## config.mk

```make
export PLATFORM = asap7
export DESIGN_NAME = select_best_neighbor
export DESIGN_NICKNAME = d
export VERILOG_FILES = /design/src/rtl/mem_map_pkg.sv /design/src/rtl/neighbor_compare.sv /design/src/rtl/select_best_neighbor.sv
export SDC_FILE = /design/constraint.sdc
export NUM_CORES = 1
export LEC_CHECK = 0
export BUFFER_PORTS_ARGS = -buffer_cell BUFx2_ASAP7_75t_R
export CAP_MARGIN = 30
export CORE_MARGIN = 2
export CORE_UTILIZATION = 46
export CORNER = BC
export DETAILED_ROUTE_END_ITERATION = 8
export PLACE_DENSITY = 0.76
export SETUP_SLACK_MARGIN = 20.0
export SYNTH_ARGS = -nofsm -noshare
export SYNTH_HDL_FRONTEND = slang
export SYNTH_HIERARCHICAL = 1
export SYNTH_MINIMUM_KEEP_SIZE = 0
export SYNTH_SLANG_ARGS = --single-unit
```

## constraint.sdc

```tcl
# times in ps, capacitances in fF
create_clock -name clock -period 270 [get_ports clock]
set_input_delay 13.5 -clock clock [delete_from_list [all_inputs] [get_ports clock]]
set_output_delay 13.5 -clock clock [all_outputs]
set_load 2 [all_outputs]
```

## src/rtl/mem_map_pkg.sv

```systemverilog
// Shared memory map, word constants and stage state encoding for the
// routing pipeline stages that share the 16-bit word memory.
package mem_map_pkg;

    localparam int WORD_WIDTH    = 16;
    localparam int ADDR_WIDTH    = 11;
    localparam int MAX_NEIGHBORS = 64;

    localparam logic [10:0] NCOUNT_ADDR     = 11'h68A;
    localparam logic [10:0] KSCOUNT_ADDR    = 11'h688;
    localparam logic [10:0] KNOWNSINKS_BASE = 11'h008;
    localparam logic [10:0] WORSTHOPS_BASE  = 11'h028;
    localparam logic [10:0] QVALUE_BASE     = 11'h1C8;
    localparam logic [10:0] SINKIDS_BASE    = 11'h248;
    localparam logic [10:0] SIDCOUNT_BASE   = 11'h68E;
    localparam logic [10:0] BEST_ADDR       = 11'h68C;
    localparam logic [10:0] MINQ_ADDR       = 11'h686;

    localparam logic [15:0] NONE_WORD = 16'hFFFF;

    typedef enum logic [3:0] {
        ST_IDLE        = 4'd0,
        ST_READY       = 4'd1,
        ST_RD_NC       = 4'd2,
        ST_RD_Q        = 4'd3,
        ST_RD_SC       = 4'd4,
        ST_WR_BEST     = 4'd5,
        ST_WR_MINQ_GAP = 4'd6,
        ST_WR_MINQ     = 4'd7,
        ST_FIN         = 4'd8
    } stage_state_e;

    // Tables hold one 16-bit entry every second word; wraps modulo 2^11.
    function automatic logic [10:0] table_addr(input logic [10:0] base,
                                               input logic [6:0]  idx);
        return base + {3'b000, idx, 1'b0};
    endfunction

endpackage

```

## src/rtl/neighbor_compare.sv

```systemverilog
// Combinational win decision: lower qValue wins, equal qValue falls back
// to the larger sinkIDCount; exact ties lose so the first index is kept.
module neighbor_compare
    import mem_map_pkg::*;
(
    input  logic [WORD_WIDTH-1:0] q,
    input  logic [WORD_WIDTH-1:0] sc,
    input  logic [WORD_WIDTH-1:0] best_q,
    input  logic [WORD_WIDTH-1:0] best_sc,
    output logic                  win
);

    // Unsigned 16-bit compare of the candidate against the running best
    always_comb begin
        win = 1'b0;
        if (q < best_q) begin
            win = 1'b1;
        end else if ((q == best_q) && (sc > best_sc)) begin
            win = 1'b1;
        end else begin
            win = 1'b0;
        end
    end

endmodule

```

## src/rtl/select_best_neighbor.sv

```systemverilog
// Scans the neighbour qValue / sinkIDCount tables and writes back the index
// and qValue of the best neighbour for the forwarding stage.
module select_best_neighbor
    import mem_map_pkg::*;
(
    input  logic                  clock,
    input  logic                  rst,
    input  logic                  en,
    input  logic                  start,
    input  logic [WORD_WIDTH-1:0] data_in,
    output logic [10:0]           address,
    output logic                  wr_en,
    output logic [WORD_WIDTH-1:0] data_out,
    output logic                  done
);

    stage_state_e          state_q, state_d;
    logic [6:0]            i_q, i_d;
    logic [6:0]            nc_q, nc_d;
    logic [WORD_WIDTH-1:0] q_q, q_d;
    logic [WORD_WIDTH-1:0] best_idx_q, best_idx_d;
    logic [WORD_WIDTH-1:0] best_q_q, best_q_d;
    logic [WORD_WIDTH-1:0] best_sc_q, best_sc_d;
    logic [10:0]           address_q, address_d;
    logic                  wr_en_q, wr_en_d;
    logic [WORD_WIDTH-1:0] data_out_q, data_out_d;
    logic                  done_q, done_d;

    logic [6:0] nc_clamped_s;
    logic [6:0] i_next_s;
    logic       win_s;

    // Candidate sinkIDCount comes straight off data_in in RD_SC
    neighbor_compare u_cmp (
        .q       (q_q),
        .sc      (data_in),
        .best_q  (best_q_q),
        .best_sc (best_sc_q),
        .win     (win_s)
    );

    // Neighbour count clamp and loop index increment
    always_comb begin
        nc_clamped_s = 7'd0;
        if (data_in > 16'd64) begin
            nc_clamped_s = 7'd64;
        end else begin
            nc_clamped_s = data_in[6:0];
        end
        i_next_s = i_q + 7'd1;
    end

    // Next-state and next-output computation for the scan sequencer
    always_comb begin
        state_d    = state_q;
        i_d        = i_q;
        nc_d       = nc_q;
        q_d        = q_q;
        best_idx_d = best_idx_q;
        best_q_d   = best_q_q;
        best_sc_d  = best_sc_q;
        address_d  = address_q;
        wr_en_d    = 1'b0;
        data_out_d = data_out_q;
        done_d     = done_q;

        case (state_q)
            ST_IDLE: begin
                if (en) begin
                    done_d     = 1'b0;
                    i_d        = 7'd0;
                    best_idx_d = NONE_WORD;
                    best_q_d   = NONE_WORD;
                    best_sc_d  = 16'd0;
                    address_d  = NCOUNT_ADDR;
                    state_d    = ST_READY;
                end else begin
                    state_d = ST_IDLE;
                end
            end
            ST_READY: begin
                if (start) begin
                    address_d = NCOUNT_ADDR;
                    state_d   = ST_RD_NC;
                end else begin
                    state_d = ST_READY;
                end
            end
            ST_RD_NC: begin
                nc_d = nc_clamped_s;
                if (nc_clamped_s == 7'd0) begin
                    state_d = ST_WR_BEST;
                end else begin
                    address_d = QVALUE_BASE;
                    state_d   = ST_RD_Q;
                end
            end
            ST_RD_Q: begin
                q_d       = data_in;
                address_d = table_addr(SIDCOUNT_BASE, i_q);
                state_d   = ST_RD_SC;
            end
            ST_RD_SC: begin
                if (win_s) begin
                    best_idx_d = {9'd0, i_q};
                    best_q_d   = q_q;
                    best_sc_d  = data_in;
                end else begin
                    best_idx_d = best_idx_q;
                end
                i_d = i_next_s;
                if (i_next_s == nc_q) begin
                    state_d = ST_WR_BEST;
                end else begin
                    address_d = table_addr(QVALUE_BASE, i_next_s);
                    state_d   = ST_RD_Q;
                end
            end
            ST_WR_BEST: begin
                address_d  = BEST_ADDR;
                data_out_d = best_idx_q;
                wr_en_d    = 1'b1;
                state_d    = ST_WR_MINQ_GAP;
            end
            // Idle cycle so the write strobe never stays high back to back
            ST_WR_MINQ_GAP: begin
                state_d = ST_WR_MINQ;
            end
            ST_WR_MINQ: begin
                address_d  = MINQ_ADDR;
                data_out_d = best_q_q;
                wr_en_d    = 1'b1;
                state_d    = ST_FIN;
            end
            ST_FIN: begin
                done_d  = 1'b1;
                state_d = ST_IDLE;
            end
            default: begin
                state_d = ST_IDLE;
            end
        endcase
    end

    // State and registered outputs, synchronous active-high reset
    always_ff @(posedge clock) begin
        if (rst) begin
            state_q    <= ST_IDLE;
            i_q        <= 7'd0;
            nc_q       <= 7'd0;
            q_q        <= 16'd0;
            best_idx_q <= NONE_WORD;
            best_q_q   <= NONE_WORD;
            best_sc_q  <= 16'd0;
            address_q  <= NCOUNT_ADDR;
            wr_en_q    <= 1'b0;
            data_out_q <= 16'd0;
            done_q     <= 1'b0;
        end else begin
            state_q    <= state_d;
            i_q        <= i_d;
            nc_q       <= nc_d;
            q_q        <= q_d;
            best_idx_q <= best_idx_d;
            best_q_q   <= best_q_d;
            best_sc_q  <= best_sc_d;
            address_q  <= address_d;
            wr_en_q    <= wr_en_d;
            data_out_q <= data_out_d;
            done_q     <= done_d;
        end
    end

    assign address  = address_q;
    assign wr_en    = wr_en_q;
    assign data_out = data_out_q;
    assign done     = done_q;

endmodule

```

## asap7_excerpts/config.mk

```make
# Excerpt of asap7/config.mk
# The design's config.mk overrides what is set with ?=.
export DONT_USE_CELLS          = *x1p*_ASAP7* *xp*_ASAP7*
export DONT_USE_CELLS          += SDF* ICG*
export IO_PLACER_H             ?= M4
export IO_PLACER_V             ?= M5
export MIN_ROUTING_LAYER       ?= M2
export MIN_CLK_ROUTING_LAYER   ?= M4
export MAX_ROUTING_LAYER       ?= M7
```

## asap7_excerpts/tech.lef

```lef
# Excerpt of asap7/lef/asap7_tech_1x_201209.lef
LAYER M2
  TYPE ROUTING ;
  DIRECTION HORIZONTAL ;
  WIDTH 0.018 ;
  PITCH 0.045 0.036 ;
END M2
LAYER M3
  TYPE ROUTING ;
  DIRECTION VERTICAL ;
  PITCH 0.036 ;
  WIDTH 0.018 ;
END M3
LAYER M4
  TYPE ROUTING ;
  DIRECTION HORIZONTAL ;
  PITCH 0.048 ;
  WIDTH 0.024 ;
END M4
LAYER M5
  TYPE ROUTING ;
  DIRECTION VERTICAL ;
  PITCH 0.048 ;
  WIDTH 0.024 ;
END M5
LAYER M6
  TYPE ROUTING ;
  DIRECTION HORIZONTAL ;
  PITCH 0.064 ;
  WIDTH 0.032 ;
END M6
LAYER M7
  TYPE ROUTING ;
  DIRECTION VERTICAL ;
  PITCH 0.064 ;
  WIDTH 0.032 ;
  TYPE ROUTING ;
  DIRECTION VERTICAL ;
END M7
# Excerpt of asap7/lef/asap7sc7p5t_28_R_1x_220121a.lef
SITE asap7sc7p5t
  CLASS CORE ;
  SIZE 0.054 BY 0.270 ;
END asap7sc7p5t
```

## asap7_excerpts/setRC.tcl

```tcl
# Excerpt of asap7/setRC.tcl
# kohm/um and fF/um, for estimates until the routed wires are extracted.
set_layer_rc -layer M2 -resistance 4.62311E-02 -capacitance 1.84542E-01
set_layer_rc -layer M3 -resistance 3.63251E-02 -capacitance 1.53955E-01
set_layer_rc -layer M4 -resistance 2.03083E-02 -capacitance 1.89434E-01
set_layer_rc -layer M5 -resistance 1.93005E-02 -capacitance 1.71593E-01
set_layer_rc -layer M6 -resistance 1.18619E-02 -capacitance 1.76146E-01
set_layer_rc -layer M7 -resistance 1.25311E-02 -capacitance 1.47030E-01
set_wire_rc -signal -resistance 3.23151E-02 -capacitance 1.73323E-01
set_wire_rc -clock -resistance 5.13971E-02 -capacitance 1.44549E-01
```

## asap7_excerpts/cells.lib

```liberty
/* Parts of the Liberty data used for synthesis and timing (excerpt, values as in the source).
   Cells: for some kinds of gate, the type with the most total area after synthesis of the first
   run. Some cells of the worst setup path after synthesis of the first run are included. Some of
   that path's arcs have their delay table, with only the index points near the path's slews and
   loads. Of an arc's conditions, only those that set its delay on the path are kept. Units and
   nominal conditions, the same in each file, are given once. Everything else is left out. */
/* asap7/lib/NLDM/asap7sc7p5t_AO_RVT_FF_nldm_211120.lib.gz */
library (asap7sc7p5t_AO_RVT_FF_nldm_211120) {
  delay_model : table_lookup;
  capacitive_load_unit (1,ff);
  leakage_power_unit : "1pW";
  time_unit : "1ps";
  voltage_unit : "1V";
  nom_temperature : 0;
  nom_voltage : 0.77;
  operating_conditions (PVT_0P77V_0C) {
    process : 1;
    temperature : 0;
    voltage : 0.77;
  }
  lu_table_template (delay_template_7x7_x1) {
    variable_1 : input_net_transition;
    variable_2 : total_output_net_capacitance;
  }
  cell (AO32x1_ASAP7_75t_R) {
    area : 0.11664;
    pin (Y) {
      direction : output;
      function : "(A1 * A2 * A3) + (B1 * B2)";
      max_capacitance : 46.08;
      timing () {
        related_pin : "A1";
        timing_sense : positive_unate;
        timing_type : combinational;
        when : "(A2 * A3 * B1 * !B2)";
        cell_fall (delay_template_7x7_x1) {
          index_1 ("5, 10, 20");
          index_2 ("1.44, 2.88, 5.76");
          values ( \
            "21.4752, 25.5219, 32.6921", \
            "22.5202, 26.5851, 33.7685", \
            "24.6839, 28.7364, 35.9166" \
          );
        }
      }
    }
    pin (A1) {
      direction : input;
      capacitance : 0.555933;
      rise_capacitance : 0.551033;
      fall_capacitance : 0.555933;
    }
    pin (A2) {
      direction : input;
      capacitance : 0.469737;
      rise_capacitance : 0.469737;
      fall_capacitance : 0.466388;
    }
    pin (A3) {
      direction : input;
      capacitance : 0.517448;
      rise_capacitance : 0.517448;
      fall_capacitance : 0.513832;
    }
    pin (B1) {
      direction : input;
      capacitance : 0.485909;
      rise_capacitance : 0.485159;
      fall_capacitance : 0.485909;
    }
    pin (B2) {
      direction : input;
      capacitance : 0.443089;
      rise_capacitance : 0.443089;
      fall_capacitance : 0.437955;
    }
  }
}
/* asap7/lib/NLDM/asap7sc7p5t_INVBUF_RVT_FF_nldm_220122.lib.gz */
library (asap7sc7p5t_INVBUF_RVT_FF_nldm_211120) {
  lu_table_template (delay_template_7x7_x1) {
    variable_1 : input_net_transition;
    variable_2 : total_output_net_capacitance;
  }
  cell (BUFx2_ASAP7_75t_R) {
    area : 0.0729;
    pin (Y) {
      direction : output;
      function : "A";
      max_capacitance : 92.16;
      timing () {
        related_pin : "A";
        timing_sense : positive_unate;
        timing_type : combinational;
        cell_rise (delay_template_7x7_x1) {
          index_1 ("5, 10, 20");
          index_2 ("2.88, 5.76, 11.52");
          values ( \
            "15.1458, 19.2469, 27.0069", \
            "16.6819, 20.7855, 28.5441", \
            "19.4002, 23.4934, 31.2509" \
          );
        }
      }
    }
    pin (A) {
      direction : input;
      capacitance : 0.577042;
      rise_capacitance : 0.577042;
      fall_capacitance : 0.576706;
    }
  }
  cell (INVx1_ASAP7_75t_R) {
    area : 0.04374;
    leakage_power () {
      value : 32.6162;
    }
    pin (Y) {
      direction : output;
      function : "!A";
      max_capacitance : 46.08;
      timing () {
        related_pin : "A";
        timing_sense : negative_unate;
        timing_type : combinational;
        cell_fall (delay_template_7x7_x1) {
          index_1 ("10, 20, 40");
          index_2 ("1.44, 2.88");
          values ( \
            "7.93671, 11.3697", \
            "10.1602, 14.3589", \
            "13.0167, 18.6943" \
          );
        }
      }
    }
    pin (A) {
      direction : input;
      capacitance : 0.683716;
      rise_capacitance : 0.683678;
      fall_capacitance : 0.683716;
    }
  }
}
/* asap7/lib/NLDM/asap7sc7p5t_OA_RVT_FF_nldm_211120.lib.gz */
library (asap7sc7p5t_OA_RVT_FF_nldm_211120) {
  lu_table_template (delay_template_7x7_x1) {
    variable_1 : input_net_transition;
    variable_2 : total_output_net_capacitance;
  }
  cell (OA211x2_ASAP7_75t_R) {
    area : 0.11664;
    leakage_power () {
      value : 109.87;
    }
    pin (Y) {
      direction : output;
      function : "(A1 * B * C) + (A2 * B * C)";
      max_capacitance : 92.16;
      timing () {
        related_pin : "B";
        timing_sense : positive_unate;
        timing_type : combinational;
        when : "(A1 * A2 * C)";
        cell_fall (delay_template_7x7_x1) {
          index_1 ("5, 10, 20");
          index_2 ("1.44, 2.88, 5.76");
          values ( \
            "25.5709, 28.4498, 33.0229", \
            "27.1545, 30.0301, 34.6137", \
            "30.2822, 33.1619, 37.7473" \
          );
        }
      }
    }
    pin (A1) {
      direction : input;
      capacitance : 0.541166;
      rise_capacitance : 0.536639;
      fall_capacitance : 0.541166;
    }
    pin (A2) {
      direction : input;
      capacitance : 0.570419;
      rise_capacitance : 0.570067;
      fall_capacitance : 0.570419;
    }
    pin (B) {
      direction : input;
      capacitance : 0.437017;
      rise_capacitance : 0.437017;
      fall_capacitance : 0.430291;
    }
    pin (C) {
      direction : input;
      capacitance : 0.447261;
      rise_capacitance : 0.447261;
      fall_capacitance : 0.439142;
    }
  }
}
/* asap7/lib/NLDM/asap7sc7p5t_SIMPLE_RVT_FF_nldm_211120.lib.gz */
library (asap7sc7p5t_SIMPLE_RVT_FF_nldm_250407) {
  lu_table_template (delay_template_7x7) {
    variable_1 : input_net_transition;
    variable_2 : total_output_net_capacitance;
  }
  cell (XNOR2x1_ASAP7_75t_R) {
    area : 0.17496;
    pin (Y) {
      direction : output;
      function : "(A * B) + (!A * !B)";
      max_capacitance : 46.08;
      timing () {
        related_pin : "B";
        timing_sense : positive_unate;
        timing_type : combinational;
        when : "A";
        cell_fall (delay_template_7x7) {
          index_1 ("5, 10, 20");
          index_2 ("0.72, 1.44");
          values ( \
            "12.7984, 14.541", \
            "14.4769, 16.2106", \
            "17.4439, 19.1772" \
          );
        }
      }
    }
    pin (A) {
      direction : input;
      capacitance : 1.68122;
      rise_capacitance : 1.63658;
      fall_capacitance : 1.68122;
    }
    pin (B) {
      direction : input;
      capacitance : 1.69924;
      rise_capacitance : 1.68495;
      fall_capacitance : 1.69924;
    }
  }
}
/* asap7/lib/NLDM/asap7sc7p5t_SEQ_RVT_FF_nldm_220123.lib */
library (asap7sc7p5t_SEQ_RVT_FF_nldm_220123) {
  cell (DFFHQNx1_ASAP7_75t_R) {
    area : 0.2916;
    leakage_power () {
      value : 150.698;
    }
    pin (QN) {
      direction : output;
      function : "IQN";
      max_capacitance : 46.08;
    }
    pin (CLK) {
      direction : input;
      capacitance : 0.52201;
      rise_capacitance : 0.517449;
      fall_capacitance : 0.52201;
    }
    pin (D) {
      direction : input;
      capacitance : 0.62135;
      rise_capacitance : 0.62135;
      fall_capacitance : 0.619256;
    }
    ff (IQN,IQNN) {
      clocked_on : "CLK";
      next_state : "!D";
    }
  }
}
```

**Word level (Yosys, flattened, before mapping)**

Cells that the tools add are included.

- Register bits: 111
- Bits in latches: 0
- Memory bits (writable): 0
- Bits in read-only memories: 0
- Bits of input ports: 20
- Output and inout port bits: 29
- Logic and storage cells: 71
- Memories: 0

- Add/subtract/negate cells: 3
- Multipliers: 0
- Div/mod/pow operators: 0
- Magnitude comparators: 3
- Equality and inequality tests: 15
- Shift operators: 0
- Mux-type cells: 27
- Bitwise logic cells: 0
- Reductions and logical operators: 12

Operator list:

| kind | count |
|---|---|
| $pmux 16 s2 | 4 |
| $mux 16 | 5 |
| $pmux 11 s7 | 1 |
| $mux 11 | 4 |
| $pmux 4 s8 | 1 |
| $eq 16x16->1 | 1 |
| $eq 4x3->1 const B | 4 |
| $gt 16x16->1 | 1 |
| $gt 16x7->1 const B | 1 |
| $lt 16x16->1 | 1 |
| $mux 7 | 2 |
| $pmux 7 s2 | 1 |
| $add 10x9->11 const A | 1 |
| $add 9x8->10 const A | 1 |
| $eq 4x2->1 const B | 2 |
| $ne 2x2->1 const B | 4 |
| $add 7x1->7 const B | 1 |
| $eq 7x7->1 | 1 |
| $logic_not 7->1 | 1 |
| $reduce_bool 7->1 | 1 |
| $mux 3 | 2 |
| $reduce_bool 2->1 | 3 |
| $mux 1 | 5 |
| $reduce_and 5->1 | 1 |
| other kinds (10) | 11 |

**Logic depth before layout (Yosys ltp)**

Gate-level depths: netlist of the first run.

- Depth in word-level cells: 6
- Depth in mapped cells: 13

**Cells and area by module**

The synthesis of the first run kept the hierarchy.

By module, submodules not included:

| module | times used | cells an instance | area each (µm²) | sequential area each (µm²) |
|---|---|---|---|---|
| select_best_neighbor | 1 | 625 | 76.705 | 29.743 |
| neighbor_compare | 1 | 121 | 12.685 | 0.000 |

**Worst setup path before layout of the first run**

OpenSTA, ideal clock, no wires.

- Kind: reg-to-reg
- From: register best_sc_q[14]
- To: register best_q_q[10]
- Library setup time: 10.1 ps
- Arrival: 288.4 ps
- Required time: 259.9 ps
- Slack: -28.5 ps
- Stages on the path, launching flop included: 14
- Clock period less this slack: 298.5 ps
- Path through: DFFHQNx1 INVx1 XNOR2x1 OA211x2 OA211x2 AO221x1 AO221x1 AO32x1 AND2x2 NOR2x1 BUFx2 BUFx2 AO21x1 NAND2x1

- Word-level cells in the longest chain between the ends: 6

Ends and longest elaborated chain:

| item | line | RTL |
|---|---|---|
| start: declaration | select_best_neighbor.sv:23 | `logic [WORD_WIDTH-1:0] best_sc_q, best_sc_d;` |
| start signal: assignment | select_best_neighbor.sv:166 | `best_sc_q <= best_sc_d;` |
| $gt 16x16->1 | neighbor_compare.sv:18 | `end else if ((q == best_q) && (sc > best_sc)) begin` |
| $logic_and 1x1->1 | neighbor_compare.sv:18 |  |
| $mux 1 | neighbor_compare.sv:18 |  |
| $mux 1 | neighbor_compare.sv:16 | `if (q < best_q) begin` |
| via win_s | select_best_neighbor.sv:31 | `logic win_s;` |
| $ne 2x1->1 (no source line) | -- |  |
| $reduce_and 3->1 (no source line) | -- |  |
| end signal: assignment | select_best_neighbor.sv:165 | `best_q_q <= best_q_d;` |
| end: declaration | select_best_neighbor.sv:22 | `logic [WORD_WIDTH-1:0] best_q_q, best_q_d;` |

The timed path passes the listed nets, and every way through them passes these cells.
A chain may end at the register's enable or synchronous reset.

**Final worst setup path of the first run**

- From: register best_sc_q[14]
- To: register best_idx_q[6]

- Word-level cells in the longest chain between the ends: 6

Ends and longest elaborated chain:

| item | line | RTL |
|---|---|---|
| $gt 16x16->1 | neighbor_compare.sv:18 |  |
| $logic_and 1x1->1 | neighbor_compare.sv:18 |  |
| $mux 1 | neighbor_compare.sv:18 |  |
| $mux 1 | neighbor_compare.sv:16 |  |
| via win_s | select_best_neighbor.sv:31 |  |
| $ne 2x1->1 (no source line) | -- |  |
| $reduce_and 3->1 (no source line) | -- |  |
| end signal: assignment | select_best_neighbor.sv:164 | `best_idx_q <= best_idx_d;` |
| end: declaration | select_best_neighbor.sv:21 | `logic [WORD_WIDTH-1:0] best_idx_q, best_idx_d;` |

The timed path passes the listed nets, and every way through them passes these cells.

**The excerpt's cells in the synthesized netlist of the first run**

Cells by type:

| library cell | count | area (µm²) |
|---|---|---|
| DFFHQNx1 | 102 | 29.743 |
| INVx1 | 126 | 5.511 |
| OA211x2 | 42 | 4.899 |
| BUFx2 | 46 | 3.353 |
| AO32x1 | 17 | 1.983 |
| XNOR2x1 | 4 | 0.700 |
| other types (35) | 409 | 43.201 |
| total | 746 | 89.390 |

**Cell delays on the worst setup path before layout of the first run**

OpenSTA, ideal clock, no wires.

- Kind: reg-to-reg
- Launch clock arrival: 0.0 ps

Arc by arc:

| library cell | arc | edge in and out | slew at the input (ps) | load capacitance (fF) | arc delay (ps) | output arrival (ps) |
|---|---|---|---|---|---|---|
| DFFHQNx1 | CLK to QN | rise to rise | 0.0 | 0.68 | 32.0 | 32.0 |
| INVx1 | A to Y | rise to fall | 12.4 | 2.82 | 11.9 | 43.9 |
| XNOR2x1 | B to Y | fall to fall | 16.3 | 0.44 | 15.7 | 59.6 |
| OA211x2 | C to Y | fall to fall | 8.9 | 0.96 | 27.4 | 87.0 |
| OA211x2 | B to Y | fall to fall | 10.1 | 1.73 | 27.8 | 114.7 |
| AO221x1 | A1 to Y | fall to fall | 12.0 | 0.53 | 21.1 | 135.8 |
| AO221x1 | C to Y | fall to fall | 7.9 | 0.56 | 21.0 | 156.9 |
| AO32x1 | A1 to Y | fall to fall | 8.0 | 4.54 | 30.3 | 187.2 |
| AND2x2 | A to Y | fall to fall | 26.5 | 2.20 | 22.7 | 209.9 |
| NOR2x1 | B to Y | fall to rise | 9.5 | 1.73 | 10.1 | 220.0 |
| BUFx2 | A to Y | rise to rise | 16.6 | 4.94 | 21.4 | 241.4 |
| BUFx2 | A to Y | rise to rise | 17.8 | 6.34 | 23.7 | 265.1 |
| AO21x1 | A2 to Y | rise to rise | 21.8 | 1.08 | 17.3 | 282.4 |
| NAND2x1 | B to Y | rise to fall | 10.2 | 0.62 | 6.0 | 288.4 |

- Arrival: 288.4 ps
- Required time: 259.9 ps
- Slack: -28.5 ps

==> results of run 1 <==
-- worst paths after layout --
path / from / end / slack [ps] / cells past startpoint
hold reg to reg: address[6] / address[6] / 41 / 1
hold / removal: data_in[6] / nc_q[6] / 3 / 4
setup / recovery: best_sc_q[14] / best_idx_q[6] / -19 / 12
setup reg to reg: best_sc_q[14] / best_idx_q[6] / -19 / 12
-- power breakdown --
part | internal, mW | leakage [nW] | switching, mW | total, mW
clock | 0.156 | 1.61 | 0.208 | 0.363
sequential | 0.581 | 15.8 | 0.00927 | 0.591
combinational | 0.0840 | 56.1 | 0.0943 | 0.178
-- Yosys cell counts, types with 3 or more instances --
| master | number |
|---|---|
| DFFHQNx1 | 102 |
| OA211x2 | 42 |
| MAJx2 | 7 |
| NOR2x1 | 23 |
| OR2x2 | 16 |
| NAND2x1 | 39 |
| OR4x1 | 12 |
| AO21x1 | 44 |
| AO221x1 | 5 |
| AND3x1 | 37 |
| XNOR2x2 | 25 |
| BUFx6f | 4 |
| AND4x1 | 8 |
| AO22x1 | 14 |
| AOI21x1 | 13 |
| AOI211x1 | 12 |
| OR5x1 | 3 |
| OA21x2 | 34 |
| INVx1 | 126 |
| OAI21x1 | 6 |
| AND2x2 | 40 |
| AO32x1 | 17 |
| BUFx3 | 4 |
| XOR2x2 | 5 |
| OR3x1 | 38 |
| AOI22x1 | 3 |
| BUFx2 | 46 |
| XNOR2x1 | 4 |
-- flip-flops by register name, indices dropped and copies added, names as in the netlist, 4 cells and up --
name        count
best_sc_q      16
nc_q            7
i_q             7
best_q_q       16
address        10
state_q         4
q_q            16
best_idx_q      8
data_out       16
-- placed cells by master (no fill, tap or decap), drive strengths merged, types with 17 or more instances in the layout --
cell type and instances:
AND2 40, AND3 37, AO21 44, AO32 17
BUF 148, DFFHQN 102, INV 129, NAND2 40
NOR2 24, OA21 34, OA211 42, OR3 38
XNOR2 29
-- worst register-to-register path, stage delays in order (launching register included) --
cell	delay, ps
DFFHQNx1	42
INVx2	9
XNOR2x1	15
OA211x2	28
OA211x2	28
AO221x1	22
AO221x1	22
AO32x2	29
AO21x2	26
BUFx6f	18
AND3x1	14
AO21x1	17
NAND2x1	8
-- per-stage QoR --
stage	setup TNS (ps)	worst slack, ps	hold slack (ps)	instances	power [mW]
after floorplan	-361	-10.2	18.0	746	0.743
after global placement	-443	-14.0	35.4	911	0.782
after detailed placement	-520	-17.5	35.7	911	0.782
after CTS	-282	-13.1	0.936	945	1.13
after global routing	-680	-23.6	2.35	947	1.16
final	-489	-19.0	3.15	947	1.13
-- what timing repair did --
| item | CTS | global route |
|---|---|---|
| setup endpoints to repair | 49 | 48 |
| hold buffers | 13 | 0 |
| gates resized for setup | 5 | 10 |
| pin swaps | 1 | 7 |
| setup buffers | 3 | 1 |
| hold endpoints to repair | 15 | 0 |
| gates cloned | 2 | 1 |
-- metal layers --
metal / GRT usage / share of wire / vias up
M1: - / - / 2716
M4: 0.0160 / 0.081 / 36
M3: 0.128 / 0.47 / 317
M5: 0.0166 / 0.025 / 0
M2: 0.159 / 0.42 / 3561
M7: 0 / 0 / -
M6: 0 / 0 / 0
-- layout make-up --
| class | instances | area (um2) | area share |
|---|---|---|---|
| clock buffers | 12 | 1.55 | 0.0151 |
| clock inverters | 4 | 0.627 | 0.00613 |
| inverters | 126 | 5.55 | 0.0543 |
| multi-input cells | 464 | 50.2 | 0.490 |
| flip-flops and latches | 102 | 29.8 | 0.291 |
| well taps | 102 | 2.97 | 0.0291 |
| tie cells | 1 | 0.0437 | 0.000427 |
| repair buffers | 136 | 11.7 | 0.114 |
-- cells by family (layout without fill, tap and decap cells) --
kind of cell	Yosys count	count (layout)	share of synthesized area
adder cells (fa/ha/maj)	7	7	0.0103
AO/OA/AOI/OAI	200	200	0.260
buffers and inverters	180	278	0.110
other	1	1	0.000489
flip-flops	102	102	0.333
XOR/XNOR	34	34	0.0617
AND/OR/NAND/NOR	222	223	0.225
==> impl_metrics.toml, run 1 <==
[final_layout]
final_layout_size_suffix_gt1_frac = 0.407
nets = 860
fillers = 970
design_area_um2 = 102
syn_to_final_growth_pct = 14.5
fin_util = 0.536
diodes = 0

[setup_path]
crit_path_cell_trace = "INVx2 -> XNOR2x1 -> OA211x2 -> OA211x2 -> AO221x1 -> AO221x1 -> AO32x2 -> AO21x2 -> BUFx6f -> AND3x1 -> AO21x1 -> NAND2x1"
cp_top_family = "compound AO/OA/AOI/OAI gates"
crit_slowest_cell = "DFFHQNx1"
crit_type = "reg -> reg"
max_stage_delay_ps = 42
startpoint_type = "flop"
critPathRequiredTime_ps = 310
worstPathMaxFanout = 7
critical_path_arrival_ps = 329
path_buf_inv = 2
cp-end-kind = "flop"

[placed_design]
dpl.hpwl_um = 1310
place.gp.congestion = 0.564
port_buffers = 47
place_area_um2 = 98.2

[routing]
routed_wl_um = 1770
route.m3.wl_um = 832
wl_m2_um = 746
ant_nets = 0
drt_iter0_markers = 164
dr_wl_m4_um = 143
viasPerCell = 7.00
wire_per_inst_um = 1.86
drt_pass1_iterations = 4
drcViolationCount = 0
vias = 6630

[clock_network]
cts-htree-levels = 3
clk_latency_ps = 52
clk_pin_slew_worst_paths_ps = 24
clkSinkCount = 102
cts_tree = "built"
clock-root-buffer = "BUFx4"
clock_path_buffers = 2
cts_buffers = 9

[sta]
slew_headroom = 0.691
setup_viol = 39
skew_ps = 4.91
rsz0062_at_grt = "yes"
post-route-period-util = 1.07
finalCriticalPeriod_ps = 289
hold_viol_final = 0
fmax_mhz = 3460
slew_violations = 0
tightestPinTransition_ps = 98.9
setup_slack_ps = -19.0

[floorplan]
core_um2 = 191
rows = 51
chipHeight_um = 17.9
ios = 49
die_w_um = 17.9
dieArea_um2 = 322
initial_core_util = 0.468

[run_status]
violations = "negative setup slack"
status = "finished with violations"

[power_and_ir_drop]
ir_drop_uv = 3240
p_per_area_nw_per_um2 = 11100
p_leak_nw = 73.5

[synthesis]
yosys.area.top_type_share = 0.333
synth_seq_area_share = 0.333
postSynthAreaPerCell_um2 = 0.120
synthFlopType = "DFFHQNx1"
synth_area_leaders = "DFFHQNx1 33%, INVx1 6.2%, OA211x2 5.5%, XNOR2x2 4.5%, AO21x1 4.3%"
ys_ff_latch = 102
synth.cell_area_um2 = 89.4
syn_nets = 766
synthArstFlopShare = 0
synth_cell_types = 41
yosys.area.top_type = "DFFHQNx1"
yosysWarnings = 33
synthCells = 746

[grt]
grt_usage = 0.0660
grt_max_degree = 32
grt_pass1_vias = 5937
grt_overflow = 0
grt_pass1_wl_um = 2840

[worst_hold_path]
hold_path.class = "in -> reg"

[run]
maxCapViolations = 0
(Power assumes the default switching activity.)
==> run 2, diff against run 1 <==
--- a/config.mk
+++ b/config.mk
@@ -5,6 +5,7 @@
 export SDC_FILE = /design/constraint.sdc
 export NUM_CORES = 1
 export LEC_CHECK = 0
+export ABC_AREA = 1
 export BUFFER_PORTS_ARGS = -buffer_cell BUFx2_ASAP7_75t_R
 export CAP_MARGIN = 30
 export CORE_MARGIN = 2
@@ -13,6 +14,7 @@
 export DETAILED_ROUTE_END_ITERATION = 8
 export PLACE_DENSITY = 0.76
 export SETUP_SLACK_MARGIN = 20.0
+export SKIP_CTS_REPAIR_TIMING = 1
 export SYNTH_ARGS = -nofsm -noshare
 export SYNTH_HDL_FRONTEND = slang
 export SYNTH_HIERARCHICAL = 1
==> impl_metrics.toml, run 2 <==
[floorplan]
ios = 49
core_um2 = 193
rows = 51
initial_core_util = 0.474
dieArea_um2 = 327
chipHeight_um = 18.1
die_w_um = 18.1

[final_layout]
diodes = 0
fillers = 1010
syn_to_final_growth_pct = 12.0
final_cell_mix = "154 x INVx1, 98 x DFFHQNx1, 81 x BUFx2"
layout_commonest_cell = "INVx1"
regArea_um2 = 29.8
nets = 887
final_layout_size_suffix_gt1_frac = 0.335
multi_input_area_um2 = 51.5

[worst_hold_path]
hp-start = "data_in[9]"
hold_path.class = "in -> reg"

[synthesis]
synth_common_cells = "159 x INVx1, 102 x DFFHQNx1, 76 x NAND2x1, 74 x AO21x1"
synthCells = 785
yosys.area.top_type_share = 0.326
postSynthAreaPerCell_um2 = 0.116
syn_nets = 805
synth_fa_ha_area_frac = 0.0144
synthFlopType = "DFFHQNx1"
yosysWarnings = 33
synth_comb_area_leader = "compound AO/OA/AOI/OAI gates"
ys_ff_latch = 102
synthXorXnorAreaFrac = 0.0526
synth_seq_area_share = 0.326
synthArstFlopShare = 0
synth_compound_area_frac = 0.251
synth.most_common_cell = "INVx1"
synth_cell_types = 42
yosys.area.top_type = "DFFHQNx1"
synth_area_leaders = "DFFHQNx1 33%, INVx1 7.6%, NAND2x1 7.3%, AO21x1 7.1%, OA21x2 5.6%"
synth.cell_area_um2 = 91.3
synthSimpleGateAreaFrac = 0.245

[setup_path]
critPathRequiredTime_ps = 319
crit_type = "reg -> reg"
cp-end-kind = "flop"
crit_path_cell_trace = "INVx1 -> XNOR2x2 -> AND4x2 -> NAND2x1 -> NOR2x1 -> NAND2x1 -> OAI21x1 -> AND3x2 -> NOR2x2 -> BUFx6f -> AO22x1 -> AND2x2"
worstSetupStartpoint = "q_q[15]"
crit_slowest_cell = "DFFHQNx1"
startpoint_type = "flop"
cp_top_family = "simple AND/OR/NAND/NOR gates"
worstPathMaxFanout = 16
critPathMostFrequentCell = "NAND2x1"
max_stage_delay_ps = 41
critical_path_arrival_ps = 298
reg2reg_from = "q_q[15]"
path_buf_inv = 2
rrSetupSlack_ps = 22

[run_status]
status = "completed"

[power_and_ir_drop]
power_mw = 1.32
ir_drop_uv = 4580
p_per_area_nw_per_um2 = 12900
p_leak_nw = 69.4

[routing]
drt_iter0_markers = 131
vias = 6354
drcViolationCount = 0
ant_nets = 0
viasPerCell = 6.52
routed_wl_um = 1690
wire_per_inst_um = 1.74
drt_pass1_iterations = 4

[sta]
tns_ps = 0
finalCriticalPeriod_ps = 248
setup_slack_ps = 21.5
tightestPinTransition_ps = 119
skew_ps = 4.76
slew_violations = 0
fmax_mhz = 4020
setup_viol = 0
hold_viol_final = 0
post-route-period-util = 0.920
slew_headroom = 0.629
rsz0062_at_grt = "yes"

[clock_network]
cts-htree-levels = 3
clk_latency_ps = 51
clock-root-buffer = "BUFx4"
cts_buffers = 9
cts_tree = "built"
clock_path_buffers = 2
clk_pin_slew_worst_paths_ps = 24
clkSinkCount = 102

[grt]
grt_pass1_vias = 5579
grt_pass1_wl_um = 2670
grt_usage = 0.0619
grt_max_degree = 40
grt_overflow = 0

[placed_design]
dpl.hpwl_um = 1270
place.gp.congestion = 0.568
place_ws_ps = 15.9
port_buffers = 47

[run]
maxCapViolations = 0
## run 2: final timing paths
| kind | end | cells past startpoint |
|---|---|---|
| setup reg to reg | best_sc_q[0] | 12 |
| hold reg to reg | best_idx_q[0] | 2 |
| setup / recovery | best_sc_q[0] | 12 |
| hold / removal | best_sc_q[9] | 4 |
## run 2: layout make-up
| type | instances | share of cell area |
|---|---|---|
| Clock buffer | 14 | 0.0185 |
| Tie cell | 1 | 0.000428 |
| Timing Repair Buffer | 104 | 0.0810 |
| Clock inverter | 2 | 0.00413 |
| Sequential cell | 102 | 0.291 |
| Multi-Input combinational cell | 485 | 0.504 |
| Inverter | 164 | 0.0717 |
| Tap cell | 102 | 0.0291 |
## run 2: routing by layer
layer,track usage,wire length (um)
M4,0.0160,126
M7,0,0
M3,0.117,784
M6,0,0
M2,0.147,721
M5,0.0221,61
## run 2: where the power goes
part	internal, mW	switching, mW	leakage [nW]
combinational	0.132	0.171	51.6
sequential	0.617	0.0122	16.1
clock	0.183	0.199	1.75
total	0.932	0.383	69.4
## run 2: logic make-up after synthesis
family,Yosys count
flops,102
buf+inv,197
simple gates,231
xor+xnor,29
fa+ha+maj,10
other cells,1
compound gates,215
## run 2: worst register-to-register path: stages (launching register included)
cell	delay (ps)
DFFHQNx1	41
INVx1	15
XNOR2x2	26
AND4x2	28
NAND2x1	12
NOR2x1	11
NAND2x1	8
OAI21x1	10
AND3x2	25
NOR2x2	13
BUFx6f	19
AO22x1	26
AND2x2	15
## run 2: through the flow
stage,std cells,utilization,hold WS (ps),area (um2)
2_1_floorplan,785,-,18.6,91.4
3_3_place_gp,917,0.501,36.8,96.4
3_5_place_dp,917,0.501,36.1,96.4
4_1_cts,933,0.513,-20.5,98.8
5_1_grt,974,0.531,4.34,102
6_report,974,0.531,5.55,102
==> run 3, diff against run 2 <==
--- a/config.mk
+++ b/config.mk
@@ -12,7 +12,7 @@
 export CORE_UTILIZATION = 46
 export CORNER = BC
 export DETAILED_ROUTE_END_ITERATION = 8
-export PLACE_DENSITY = 0.76
+export PLACE_DENSITY_LB_ADDON = 0.12
 export SETUP_SLACK_MARGIN = 20.0
 export SKIP_CTS_REPAIR_TIMING = 1
 export SYNTH_ARGS = -nofsm -noshare
==> impl_metrics.toml, run 3 (same netlist as run 2, synthesis figures left out) <==
[sta]
finalCriticalPeriod_ps = 248
tightestPinTransition_ps = 89.5
rsz0062_at_grt = "yes"
fmax_mhz = 4040
slew_headroom = 0.720
hold_viol_final = 0
setup_viol = 0
tns_ps = 0
post-route-period-util = 0.917
slew_violations = 0
skew_ps = 3.87

[setup_path]
path_buf_inv = 3
crit_end = "best_sc_q[5]"
timing.rr.end = "best_sc_q[5]"
reg2reg_from = "best_sc_q[6]"
worstRegToRegCells = 14
cp_top_family = "simple AND/OR/NAND/NOR gates"
startpoint_type = "flop"
max_stage_delay_ps = 41
critPathRequiredTime_ps = 312
crit_type = "reg -> reg"
crit_slowest_cell = "DFFHQNx1"
worstPathMaxFanout = 8
critical_path_arrival_ps = 290
cp_num_cells = 14
crit_path_cell_trace = "INVx2 -> XNOR2x1 -> NAND2x2 -> BUFx3 -> NOR3x1 -> NAND2x1 -> AOI21x1 -> NOR2x1 -> OAI21x1 -> AND3x4 -> NOR2x2 -> BUFx6f -> AO22x1 -> AND2x2"
rrSetupSlack_ps = 22
cp-end-kind = "flop"
worstSetupStartpoint = "best_sc_q[6]"

[clock_network]
clock_path_buffers = 2
clkSinkCount = 102
clock-root-buffer = "BUFx4"
cts-htree-levels = 3
cts_buffers = 9
clk_latency_ps = 50
clk_pin_slew_worst_paths_ps = 23
cts_tree = "built"

[routing]
wire_per_inst_um = 1.95
vias = 6681
drt_pass1_iterations = 2
drcViolationCount = 0
route.m3.wl_um = 951
dr_wl_m4_um = 128
viasPerCell = 6.66
wl_m2_um = 817
routed_wl_um = 1950
ant_nets = 0
drt_iter0_markers = 136

[floorplan]
die_w_um = 18.1
chipHeight_um = 18.1
initial_core_util = 0.474
dieArea_um2 = 327
ios = 49
rows = 51
core_um2 = 193

[power_and_ir_drop]
p_leak_nw = 74.0
p_per_area_nw_per_um2 = 12700
ir_drop_uv = 3340

[final_layout]
diodes = 0
final_cell_mix = "121 x INVx1, 100 x DFFHQNx1, 80 x BUFx2"
layout_commonest_cell = "INVx1"
final_layout_size_suffix_gt1_frac = 0.392
nets = 917
design_area_um2 = 105
syn_to_final_growth_pct = 15.4

[placed_design]
dpl.hpwl_um = 1420
port_buffers = 47
place_area_um2 = 97.0
place.gp.congestion = 0.574

[grt]
grt_max_degree = 29
grt_pass1_wl_um = 2970
grt_overflow = 0
grt_pass1_vias = 5933
grt_usage = 0.0699

[run_status]
status = "completed"

[worst_hold_path]
hold_path.class = "in -> reg"

[run]
maxCapViolations = 0
run 3: changes by cell type in the layout (fill, tap and decap cells not counted), moves of 5 or more:
cell    previous run  this run
INVx2              9        42
INVx1            154       121
BUFx6f             3         8
BUFx3             20        43
run 3: final cells by class:
cell class | instances | area (um2)
tie cells | 1 | 0.0437
multi-input cells | 486 | 51.7
repair buffers | 133 | 11.0
well taps | 102 | 2.97
clock inverters | 3 | 0.277
inverters | 164 | 7.81
flip-flops and latches | 102 | 29.8
clock buffers | 12 | 1.71
fillers | 1032 | 87.3
run 3: worst min-delay path by stage:
| stage | start | to | cells past startpoint |
|---|---|---|---|
| after CTS | data_in[12] | q_q[12] | 2 |
| final | data_in[6] | nc_q[6] | 3 |
| after detailed placement | data_in[12] | q_q[12] | 2 |
| after floorplan | data_in[6] | nc_q[6] | 1 |
| after global routing | data_in[6] | nc_q[6] | 3 |
| after global placement | data_in[12] | q_q[12] | 2 |
run 3: through the flow:
| step | power, mW | util | std cells | worst slack [ps] | hold WS (ps) |
|---|---|---|---|---|---|
| 6_report | 1.34 | 0.547 | 1003 | 22.4 | 0.926 |
| 2_1_floorplan | 0.889 | - | 785 | 23.4 | 18.6 |
| 5_1_grt | 1.37 | 0.547 | 1003 | 14.7 | 0.110 |
| 3_3_place_gp | 0.940 | 0.503 | 921 | 17.7 | 36.6 |
| 4_1_cts | 1.30 | 0.514 | 936 | 16.9 | -20.0 |
| 3_5_place_dp | 0.943 | 0.503 | 921 | 15.9 | 36.6 |
run 3: worst min-delay path: cells and delay by family:
family,cells,cell delay (ps)
buffers and inverters,2,33
AOI/OAI and AO/OA,1,17
run 3: report_power, final:
| part | internal [mW] | switching (mW) | leakage (nW) |
|---|---|---|---|
| sequential | 0.617 | 0.0143 | 16.0 |
| clock | 0.172 | 0.204 | 1.67 |
| combinational | 0.145 | 0.182 | 56.4 |
| total | 0.934 | 0.401 | 74.0 |
run 3: metal layers:
metal  up-vias  track usage
M1        2689            -
M2        3667        0.167
M3         281        0.140
M4          40       0.0142
M5           2       0.0173
M6           2            0
M7           -            0
